### src/rtl/ulpi_pkg.sv
// Shared types and constants for the queued ULPI register-access engine:
// FSM encoding, TXCMD prefixes, response codes and the command record.
package ulpi_pkg;

  typedef enum logic [3:0] {
    ST_RESET    = 4'd0,
    ST_WAIT_PHY = 4'd1,
    ST_IDLE     = 4'd2,
    ST_TXCMD    = 4'd3,
    ST_EXTADR   = 4'd4,
    ST_WDATA    = 4'd5,
    ST_STOP     = 4'd6,
    ST_RD_TURN  = 4'd7,
    ST_RD_DATA  = 4'd8,
    ST_RX       = 4'd9,
    ST_RX_TURN  = 4'd10
  } state_e;

  typedef enum logic [1:0] {
    STAT_OK      = 2'd0,
    STAT_ABORTED = 2'd1,
    STAT_TIMEOUT = 2'd2
  } status_e;

  localparam logic [1:0] TXCMD_WR      = 2'b10;
  localparam logic [1:0] TXCMD_RD      = 2'b11;
  localparam logic [5:0] EXT_ADDR_CODE = 6'h2F;

  typedef struct packed {
    logic       rw;
    logic [7:0] addr;
    logic [7:0] wdata;
    logic [3:0] tag;
  } cmd_t;

  function automatic logic use_ext(input cmd_t c, input logic ext_en);
    return ext_en && (c.addr >= 8'h2F);
  endfunction

  // Addresses at or above the extended code are sent as 0x2F plus a follow-up byte.
  function automatic logic [7:0] txcmd_byte(input cmd_t c, input logic ext_en);
    logic [1:0] pre;
    logic [5:0] fld;
    pre = c.rw ? TXCMD_WR : TXCMD_RD;
    fld = use_ext(c, ext_en) ? EXT_ADDR_CODE : c.addr[5:0];
    return {pre, fld};
  endfunction

endpackage

### src/rtl/ulpi_cmd_fifo.sv
// Synchronous FIFO of command records; head is visible without popping so a
// retried command can be reloaded until its response retires it.
module ulpi_cmd_fifo
  import ulpi_pkg::*;
#(
  parameter int DEPTH = 4
) (
  input  logic clk_i,
  input  logic rst_i,
  input  logic push_i,
  input  cmd_t push_data_i,
  input  logic pop_i,
  output cmd_t head_o,
  output logic full_o,
  output logic empty_o
);

  localparam int AW = $clog2(DEPTH);
  localparam logic [AW:0] PTR_ONE = {{AW{1'b0}}, 1'b1};

  cmd_t        mem_q [DEPTH];
  logic [AW:0] wr_ptr_q;
  logic [AW:0] rd_ptr_q;

  assign empty_o = (wr_ptr_q == rd_ptr_q);
  assign full_o  = (wr_ptr_q[AW] != rd_ptr_q[AW]) &&
                   (wr_ptr_q[AW-1:0] == rd_ptr_q[AW-1:0]);
  assign head_o  = mem_q[rd_ptr_q[AW-1:0]];

  always_ff @(posedge clk_i) begin
    if (push_i && !full_o) begin
      mem_q[wr_ptr_q[AW-1:0]] <= push_data_i;
    end
  end

  // Extra pointer MSB distinguishes full from empty when the indices match.
  always_ff @(posedge clk_i) begin
    if (rst_i) begin
      wr_ptr_q <= '0;
      rd_ptr_q <= '0;
    end else begin
      if (push_i && !full_o) begin
        wr_ptr_q <= wr_ptr_q + PTR_ONE;
      end
      if (pop_i && !empty_o) begin
        rd_ptr_q <= rd_ptr_q + PTR_ONE;
      end
    end
  end

endmodule

### src/rtl/ulpi_reg_sequencer.sv
// Queued ULPI register read/write engine with extended addressing, DIR-abort
// retry, NXT timeout and RX CMD capture. Outputs are registered from next state.
module ulpi_reg_sequencer
  import ulpi_pkg::*;
#(
  parameter int DEPTH     = 4,
  parameter int MAX_RETRY = 3,
  parameter int TIMEOUT   = 255,
  parameter int EXT_ADDR  = 1
) (
  input  logic       CLK_60M,
  input  logic       RST_USB,
  input  logic [7:0] USB_DATA_I,
  output logic [7:0] USB_DATA_O,
  output logic       USB_DATA_OE,
  input  logic       USB_DIR,
  input  logic       USB_NXT,
  output logic       USB_STP,
  input  logic       CMD_VALID,
  output logic       CMD_READY,
  input  logic       CMD_RW,
  input  logic [7:0] CMD_ADDR,
  input  logic [7:0] CMD_WDATA,
  input  logic [3:0] CMD_TAG,
  output logic       RSP_VALID,
  output logic [3:0] RSP_TAG,
  output logic [7:0] RSP_RDATA,
  output logic [1:0] RSP_STATUS,
  output logic [7:0] RXCMD,
  output logic       RXCMD_STRB,
  output logic       BUSY
);

  localparam logic EXT_EN = (EXT_ADDR != 0);
  localparam int RETRY_W = $clog2(MAX_RETRY + 2);
  localparam int WAIT_W  = $clog2(TIMEOUT + 1);
  localparam logic [RETRY_W-1:0] RETRY_MAX = RETRY_W'(MAX_RETRY);
  localparam logic [WAIT_W-1:0]  WAIT_LAST = WAIT_W'(TIMEOUT - 1);

  state_e             state_q, state_d;
  cmd_t               cur_q, cur_d;
  logic [RETRY_W-1:0] retry_q, retry_d;
  logic [WAIT_W-1:0]  wait_q, wait_d;
  logic               dir_q;
  logic               run_q;
  logic [7:0]         data_q, data_d;
  logic               stp_q, stp_d;
  logic               rsp_valid_q, rsp_valid_d;
  logic [3:0]         rsp_tag_q, rsp_tag_d;
  logic [7:0]         rsp_rdata_q, rsp_rdata_d;
  status_e            rsp_status_q, rsp_status_d;
  logic [7:0]         rxcmd_q, rxcmd_d;
  logic               rxcmd_strb_q, rxcmd_strb_d;

  logic    abort_s, done_s, rd_capture_s, rsp_fire_s;
  status_e done_status_s, rsp_status_s;
  logic    push_s, fifo_full_s, fifo_empty_s;
  cmd_t    cmd_in_s, fifo_head_s;

  assign cmd_in_s = '{rw: CMD_RW, addr: CMD_ADDR, wdata: CMD_WDATA, tag: CMD_TAG};
  assign push_s   = CMD_VALID && CMD_READY;

  ulpi_cmd_fifo #(.DEPTH(DEPTH)) u_fifo (
    .clk_i       (CLK_60M),
    .rst_i       (RST_USB),
    .push_i      (push_s),
    .push_data_i (cmd_in_s),
    .pop_i       (rsp_valid_q),
    .head_o      (fifo_head_s),
    .full_o      (fifo_full_s),
    .empty_o     (fifo_empty_s)
  );

  assign rsp_fire_s   = done_s || (abort_s && (retry_q == RETRY_MAX));
  assign rsp_status_s = abort_s ? STAT_ABORTED : done_status_s;

  always_ff @(posedge CLK_60M) begin
    if (RST_USB) begin
      state_q      <= ST_RESET;
      cur_q        <= '0;
      retry_q      <= '0;
      wait_q       <= '0;
      dir_q        <= 1'b1;
      run_q        <= 1'b0;
      data_q       <= 8'h00;
      stp_q        <= 1'b1;
      rsp_valid_q  <= 1'b0;
      rsp_tag_q    <= 4'h0;
      rsp_rdata_q  <= 8'h00;
      rsp_status_q <= STAT_OK;
      rxcmd_q      <= 8'h00;
      rxcmd_strb_q <= 1'b0;
    end else begin
      state_q      <= state_d;
      cur_q        <= cur_d;
      retry_q      <= retry_d;
      wait_q       <= wait_d;
      dir_q        <= USB_DIR;
      run_q        <= 1'b1;
      data_q       <= data_d;
      stp_q        <= stp_d;
      rsp_valid_q  <= rsp_valid_d;
      rsp_tag_q    <= rsp_tag_d;
      rsp_rdata_q  <= rsp_rdata_d;
      rsp_status_q <= rsp_status_d;
      rxcmd_q      <= rxcmd_d;
      rxcmd_strb_q <= rxcmd_strb_d;
    end
  end

  always_comb begin
    state_d       = state_q;
    cur_d         = cur_q;
    wait_d        = '0;
    abort_s       = 1'b0;
    done_s        = 1'b0;
    done_status_s = STAT_OK;
    rd_capture_s  = 1'b0;
    case (state_q)
      ST_RESET:    state_d = ST_WAIT_PHY;
      ST_WAIT_PHY: state_d = USB_DIR ? ST_WAIT_PHY : ST_IDLE;
      ST_IDLE: begin
        if (USB_DIR) begin
          state_d = ST_RX;
        end else if (!fifo_empty_s) begin
          state_d = ST_TXCMD;
          cur_d   = fifo_head_s;
        end else begin
          state_d = ST_IDLE;
        end
      end
      ST_TXCMD: begin
        if (USB_DIR) begin
          state_d = ST_RX;
          abort_s = 1'b1;
        end else if (USB_NXT) begin
          if (use_ext(cur_q, EXT_EN)) begin
            state_d = ST_EXTADR;
          end else begin
            state_d = cur_q.rw ? ST_WDATA : ST_RD_TURN;
          end
        end else if (wait_q == WAIT_LAST) begin
          state_d       = ST_STOP;
          done_s        = 1'b1;
          done_status_s = STAT_TIMEOUT;
        end else begin
          wait_d = wait_q + 1'b1;
        end
      end
      ST_EXTADR: begin
        if (USB_DIR) begin
          state_d = ST_RX;
          abort_s = 1'b1;
        end else if (USB_NXT) begin
          state_d = cur_q.rw ? ST_WDATA : ST_RD_TURN;
        end else begin
          state_d = ST_EXTADR;
        end
      end
      ST_WDATA: begin
        if (USB_DIR) begin
          state_d = ST_RX;
          abort_s = 1'b1;
        end else if (USB_NXT) begin
          state_d = ST_STOP;
          done_s  = 1'b1;
        end else begin
          state_d = ST_WDATA;
        end
      end
      ST_STOP:    state_d = ST_IDLE;
      ST_RD_TURN: state_d = ST_RD_DATA;
      ST_RD_DATA: begin
        if (USB_NXT) begin
          state_d = ST_RX;
          abort_s = 1'b1;
        end else if (USB_DIR) begin
          state_d      = ST_RX_TURN;
          done_s       = 1'b1;
          rd_capture_s = 1'b1;
        end else begin
          state_d = ST_RD_DATA;
        end
      end
      ST_RX:      state_d = USB_DIR ? ST_RX : ST_RX_TURN;
      ST_RX_TURN: state_d = ST_IDLE;
      default:    state_d = ST_RESET;
    endcase
  end

  // Retry count survives aborts until the command is finally retired.
  always_comb begin
    if (rsp_fire_s) begin
      retry_d = '0;
    end else if (abort_s) begin
      retry_d = retry_q + 1'b1;
    end else begin
      retry_d = retry_q;
    end
  end

  always_comb begin
    data_d = 8'h00;
    stp_d  = 1'b0;
    case (state_d)
      ST_RESET, ST_WAIT_PHY, ST_STOP: stp_d = 1'b1;
      ST_TXCMD:  data_d = txcmd_byte(cur_d, EXT_EN);
      ST_EXTADR: data_d = cur_d.addr;
      ST_WDATA:  data_d = cur_d.wdata;
      default:   data_d = 8'h00;
    endcase
    rsp_valid_d = rsp_fire_s;
    if (rsp_fire_s) begin
      rsp_tag_d    = cur_q.tag;
      rsp_status_d = rsp_status_s;
      rsp_rdata_d  = rd_capture_s ? USB_DATA_I : 8'h00;
    end else begin
      rsp_tag_d    = 4'h0;
      rsp_status_d = STAT_OK;
      rsp_rdata_d  = 8'h00;
    end
    if ((state_q == ST_RX) && USB_DIR && dir_q && !USB_NXT) begin
      rxcmd_d      = USB_DATA_I;
      rxcmd_strb_d = 1'b1;
    end else begin
      rxcmd_d      = rxcmd_q;
      rxcmd_strb_d = 1'b0;
    end
  end

  assign USB_DATA_O  = data_q;
  assign USB_DATA_OE = run_q && !USB_DIR && !dir_q;
  assign USB_STP     = stp_q;
  assign CMD_READY   = run_q && !fifo_full_s;
  assign RSP_VALID   = rsp_valid_q;
  assign RSP_TAG     = rsp_tag_q;
  assign RSP_RDATA   = rsp_rdata_q;
  assign RSP_STATUS  = rsp_status_q;
  assign RXCMD       = rxcmd_q;
  assign RXCMD_STRB  = rxcmd_strb_q;
  assign BUSY        = !fifo_empty_s;

endmodule

### config.mk
export PLATFORM = asap7
export DESIGN_NAME = ulpi_reg_sequencer
export DESIGN_NICKNAME = d
export VERILOG_FILES = /design/src/rtl/ulpi_pkg.sv /design/src/rtl/ulpi_cmd_fifo.sv /design/src/rtl/ulpi_reg_sequencer.sv
export SDC_FILE = /design/constraint.sdc
export NUM_CORES = 1
export LEC_CHECK = 0
export BUFFER_PORTS_ARGS = -buffer_cell BUFx2_ASAP7_75t_R
export CAP_MARGIN = 25
export CORE_UTILIZATION = 35
export CORNER = BC
export CTS_CLUSTER_DIAMETER = 40
export DETAILED_ROUTE_END_ITERATION = 6
export GPL_TIMING_DRIVEN = 0
export PLACE_DENSITY = 0.6
export SLEW_MARGIN = 20
export SYNTH_ARGS = -nofsm -noshare
export SYNTH_HDL_FRONTEND = slang
export SYNTH_SLANG_ARGS = --single-unit
### constraint.sdc
# times in ps, capacitances in fF
create_clock -name CLK_60M -period 350 [get_ports CLK_60M]
set_input_delay 52.5 -clock CLK_60M [delete_from_list [all_inputs] [get_ports CLK_60M]]
set_output_delay 52.5 -clock CLK_60M [all_outputs]
set_load 1 [all_outputs]
Word level (Yosys, flattened, before mapping)
Memory sizes are Yosys's and may differ from the RTL's. A register that Yosys moved wholly into a read port is not among the register bits. Index checks and enable logic that the tools add are counted.

Memory bits (writable): 84. Memories: 1. Register bits: 77. Bits of input ports: 34. Output and inout port bits: 36.

Memories: u_fifo.mem_q (depth 4, width 21, read ports 1, clocked after Yosys merged registers in 1, write ports 1, line ulpi_cmd_fifo.sv:21) `cmd_t mem_q [DEPTH];`.

Bitwise gates (word level): 5. Muxes and demuxes: 44. $lt $le $gt $ge: 2. $add $sub $neg: 4. Equality and inequality tests: 20. Reduce and logical (&&, ||, !) cells: 28.

Operator list (number): 2-to-1 mux 21 bit (3); one-hot mux 4 bit (10 select lines) (1); equality test 4 x 3 -> 1 bit (second input constant) (7); 2-to-1 mux 4 bit (6); one-hot mux 8 bit (3 select lines) (1); 2-to-1 mux 2 bit (11); 2-to-1 mux 1 bit (19); greater-or-equal comparator 8 x 6 -> 1 bit (second input constant) (2); equality test 4 x 2 -> 1 bit (second input constant) (3); equality test 4 bit (second input constant) (3); logical AND 1 bit (11); adder 3 x 1 -> 3 bit (second input constant) (3); OR reduction 3 bit (3); adder 8 x 1 -> 8 bit (second input constant) (1); equality test 4 x 1 -> 1 bit (second input constant) (2); equality test 8 bit (second input constant) (1); zero test 4 bit (2); 2-to-1 mux 6 bit (1); OR reduction 2 bit (3); OR reduction 6 bit (1); zero test 1 bit (5); inverter 1 bit (5); OR reduction 5 bit (1); equality test 3 x 2 -> 1 bit (second input constant) (1); other kinds (7) (7).

Longest topological paths before layout
Word-level depth: 8. Mapped depth: 10. Depth with buffers taken out: 8.

Hierarchy
A second synthesis with hierarchy kept.

Cells, all modules: 884. Area total of the unflattened synthesis: 111.231 um2.

Modules (own cells, without submodules): ulpi_cmd_fifo (area an instance 63.671 um2, times used 1, cells an instance 510); ulpi_reg_sequencer (area an instance 47.560 um2, times used 1, cells an instance 374).

Worst setup path before layout
OpenSTA, ideal clock, no wires.

Path kind: reg2reg. Start: register state_q[3]. End: register data_q[0], in the netlist USB_DATA_O[0]. Arrival: 249.4 ps. Required time: 334.8 ps. Stages on the path, launching flop included: 10. Setup slack: 85.5 ps. Buffers on the path: 2. Library setup time: 15.2 ps. Clock period less this slack: 264.5 ps. Path through: DFFHQNx1 > INVx1 > OR5x1 > BUFx2 > OR2x2 > BUFx2 > AO21x1 > AO21x1 > AOI21x1 > OA31x2.

Word-level cells in the longest chain between the ends: 6. Elaborated cells between the ends (all ways): 23. Classes of those cells: 1 x order compare; 13 x eq/ne; 7 x mux; 2 x reduce/logical.

Ends and longest elaborated chain: start, declared (line ulpi_reg_sequencer.sv:40) `state_e state_q, state_d;`; start signal, assigned (line ulpi_reg_sequencer.sv:94) `state_q <= state_d;`; parallel branches: the longest is 5 deep, another holds greater-or-equal comparator 8 x 6 -> 1 bit; one-hot mux 8 bit (3 select lines) * (line ulpi_reg_sequencer.sv:205) `case (state_d)`; end signal, assigned (line ulpi_reg_sequencer.sv:100) `data_q <= data_d;`; end, declared (line ulpi_reg_sequencer.sv:46) `logic [7:0] data_q, data_d;`.

Every way passes the cells marked *. A chain may end at the register's enable or synchronous reset.

Final worst setup path
Start: register state_q[3]. End: register data_q[1], in the netlist USB_DATA_O[1].

Same word-level chain as after synthesis.

==> impl_results.md <==
- Critical path arrival: 357 ps
- Area Overhead vs Synth: 14.4%
- N_diodes: 0
- Static leakage: a little over 80 nW
- Vias in the first global route: ~6,500
- Worst-case vdd ir drop: between 4000 and 5000 uV
- Crit Path Category: reg -> reg
- Syn. warnings: 1
- CP required: approximately 400 ps
- MaxCap Viol Count: 0
- Area of the multi-input gates: around 50 sq um
- Yosys top cell by area: DFFHQNx1
- Asr flop ratio synth: 0%
- Critical path endpoint category: flop
- Synth cell count leaders: DFFHQNx1 (163), NAND2x1 (147), INVx1 (108)
- Max-slew violations: 0
- Sink Count: roughly 160
- Setup repair after global routing missed its margin: false
- Critical path startpoint category: flop
- Antenna viol nets, final: 0
- Clk root buf: BUFx4
- Remaining DRCs: 0
- Setup violators final: 0
- Total setup buffers inserted after CTS: 0
- Global-route wire length before repair: about 3.4 mm
- Rows: between 60 and 70
- Seq cells post-synth: about 160
- Die Span Y: 19.6 um
- Avg Cell Area, Syn: between 0.1 and 0.15 sq um
- Most used DFF post-synth: DFFHQNx1
- Gpl congestion: roughly 0.55
- Cells after synthesis: approximately 840
- HPWL Detailed: about 1.6 mm
- Seq/Total Area, Yosys: between 40 and 50%
- Port Buffers: 67
- Drt wl/cell: 2.02 um
- CTS max path bufs: 2
- Initial core utilization: 35.7%
- Setup TNS: 0 ps
- Synthesized Nets: between 800 and 900
- Fmax: 3340 MHz
- Die Wd: roughly 20 um
- Synth Cell Area: approximately 110 sq um
- DRT Wirelength: about 2.2 mm
- Fin crit period: 299 ps
- Dpl ws: roughly 52 ps
- Area of the die: around 380 sq um
- TritonCTS clock tree: built
- Final Hold Viols: 0
- Gr ovfl total: 0
- Routed wl M4: approximately 150 um
- Setup WS post-layout: just over 50 ps
- Outcome: complete, no violations
- Largest net degree at the start of global routing: 18
- Most common cell in the netlist: DFFHQNx1
- H-tree depth: 4
- WL M3: ~1 mm
- Ratio of cells with drive above 1 in the final layout: 42.8%
- Hold Crit Class: in -> reg
- Nets: between 900 and 1,000
- Vias/cell: approximately 6.7
- Slew @ Worst Pin: 52.3 ps
- Final Skew: around 4.7 ps
- Post-CTS sizing: 0
- DR iter-0 viols: around 130
- Top Ports: 70
- Reg clk slew, reported paths: 13 ps
- Post-synth top area share: about 44%
- First-pass DRT Iterations: 4
- M2 wire length: just under 1 mm
- Netlist cell types: 39
- Crit Path Max Fanout: 10
- Tcrit/Tclk final: between 80% and 90%
- Largest cells by area after synthesis: DFFHQNx1 (44%), NAND2x1 (12%), OA21x2 (10%)
- Area of the core: roughly 300 sq um
- Worst skew pair latency: 64 ps
- Cell Pwr Density: approximately 15,000 nW/um^2
- Slew headroom: 83.7%
- GRT Resource Usage Total: around 7%
- Fillers: roughly 1,500
- TritonCTS Buffers: 17
- Routed vias: between 7,000 and 8,000
- Seq. cell area: 47.5 sq um
## placed cells by master (no fill, tap or decap), types with 5 or more instances in the layout
cell type    n
INVx1      108
OR4x1       14
AO21x1      19
NAND2x1    147
AND2x2      39
OA211x2     61
BUFx10      16
AND3x1      23
OR2x2       15
OR3x1       20
DFFHQNx1   163
OA21x2     106
BUFx8        5
XOR2x2       5
BUFx2      119
NOR2x1      22
## repair_timing
action                                  CTS  global route
endpoints found under the setup margin    0             0
endpoints found under the hold margin     0             7
hold buffers                              0             7
## state kept, by name (all words and copies together) (netlist names), named ones only
signal	count
RSP_RDATA	8
retry_q	3
run_q	1
state_q	4
u_fifo.rd_ptr_q	3
u_fifo.mem_q	84
USB_STP	1
RSP_VALID	1
cur_q	21
u_fifo.wr_ptr_q	3
wait_q	8
RSP_TAG	4
USB_DATA_O	8
RSP_STATUS	2
RXCMD	8
dir_q	1
RXCMD_STRB	1
## power by group
group	total [mW]	switching [mW]	internal, mW
Combinational	0.288	0.115	0.173
Sequential	0.873	0.0543	0.819
Clock	0.655	0.330	0.326
Total	1.82	0.499	1.32
## routing by layer
metal | vias up | share of wire (%) | GRT usage, %
M3 | 281 | 46 | 13.3
M1 | 2960 | - | -
M2 | 3905 | 45 | 17.1
M4 | 45 | 7.1 | 1.99
M5 | 0 | 1.9 | 1.56
M6 | 0 | 0 | 0
M7 | - | 0 | 0
## final timing paths
check / from / to / slack (ps) / cells past startpoint
worst max-delay path: state_q[3] / USB_DATA_O[1] / 51 / 10
worst min-delay path: USB_DATA_I[7] / RSP_RDATA[7] / 3 / 2
worst max register to register: state_q[3] / USB_DATA_O[1] / 51 / 10
worst min register to register: cur_q[3] / RSP_TAG[3] / 37 / 1
## layout make-up
cell class / instances / area share [%]
well taps: 128 / 3.02
repair buffers: 74 / 4.36
clock buffers: 18 / 2.91
flip-flops and latches: 163 / 38.4
multi-input cells: 517 / 41.5
plain buffers: 53 / 3.67
inverters: 108 / 3.82
clock inverters: 14 / 2.30
## through the flow
step | util (%) | hold WS (ps) | power (mW) | instances | instance area, sq um
detailed placement | 38.6 | 37.2 | 1.18 | 1036 | 117
finish | 40.9 | 3.43 | 1.82 | 1075 | 124
global route | 40.9 | 0.0289 | 1.86 | 1075 | 124
floorplan | - | 35.8 | 1.14 | 841 | 108
CTS | 40.7 | 0.174 | 1.82 | 1068 | 123
global placement | 38.6 | 37.2 | 1.18 | 1036 | 117
## kinds of logic after synthesis
group	Yosys count	share of synthesized area [%]
simple gates	302	25.3
compound gates	207	20.9
flops	163	44.0
buf+inv	161	8.57
xor+xnor	8	1.19
## worst max-delay path: stages (launching register included)
cell,delay [ps]
DFFHQNx1,54
INVx1,32
OR5x1,38
BUFx2,23
OR2x2,20
BUFx2,26
OR3x1,29
OA21x2,16
AND2x2,15
AO221x1,21
OA21x2,17
(Power assumes the default switching activity.)
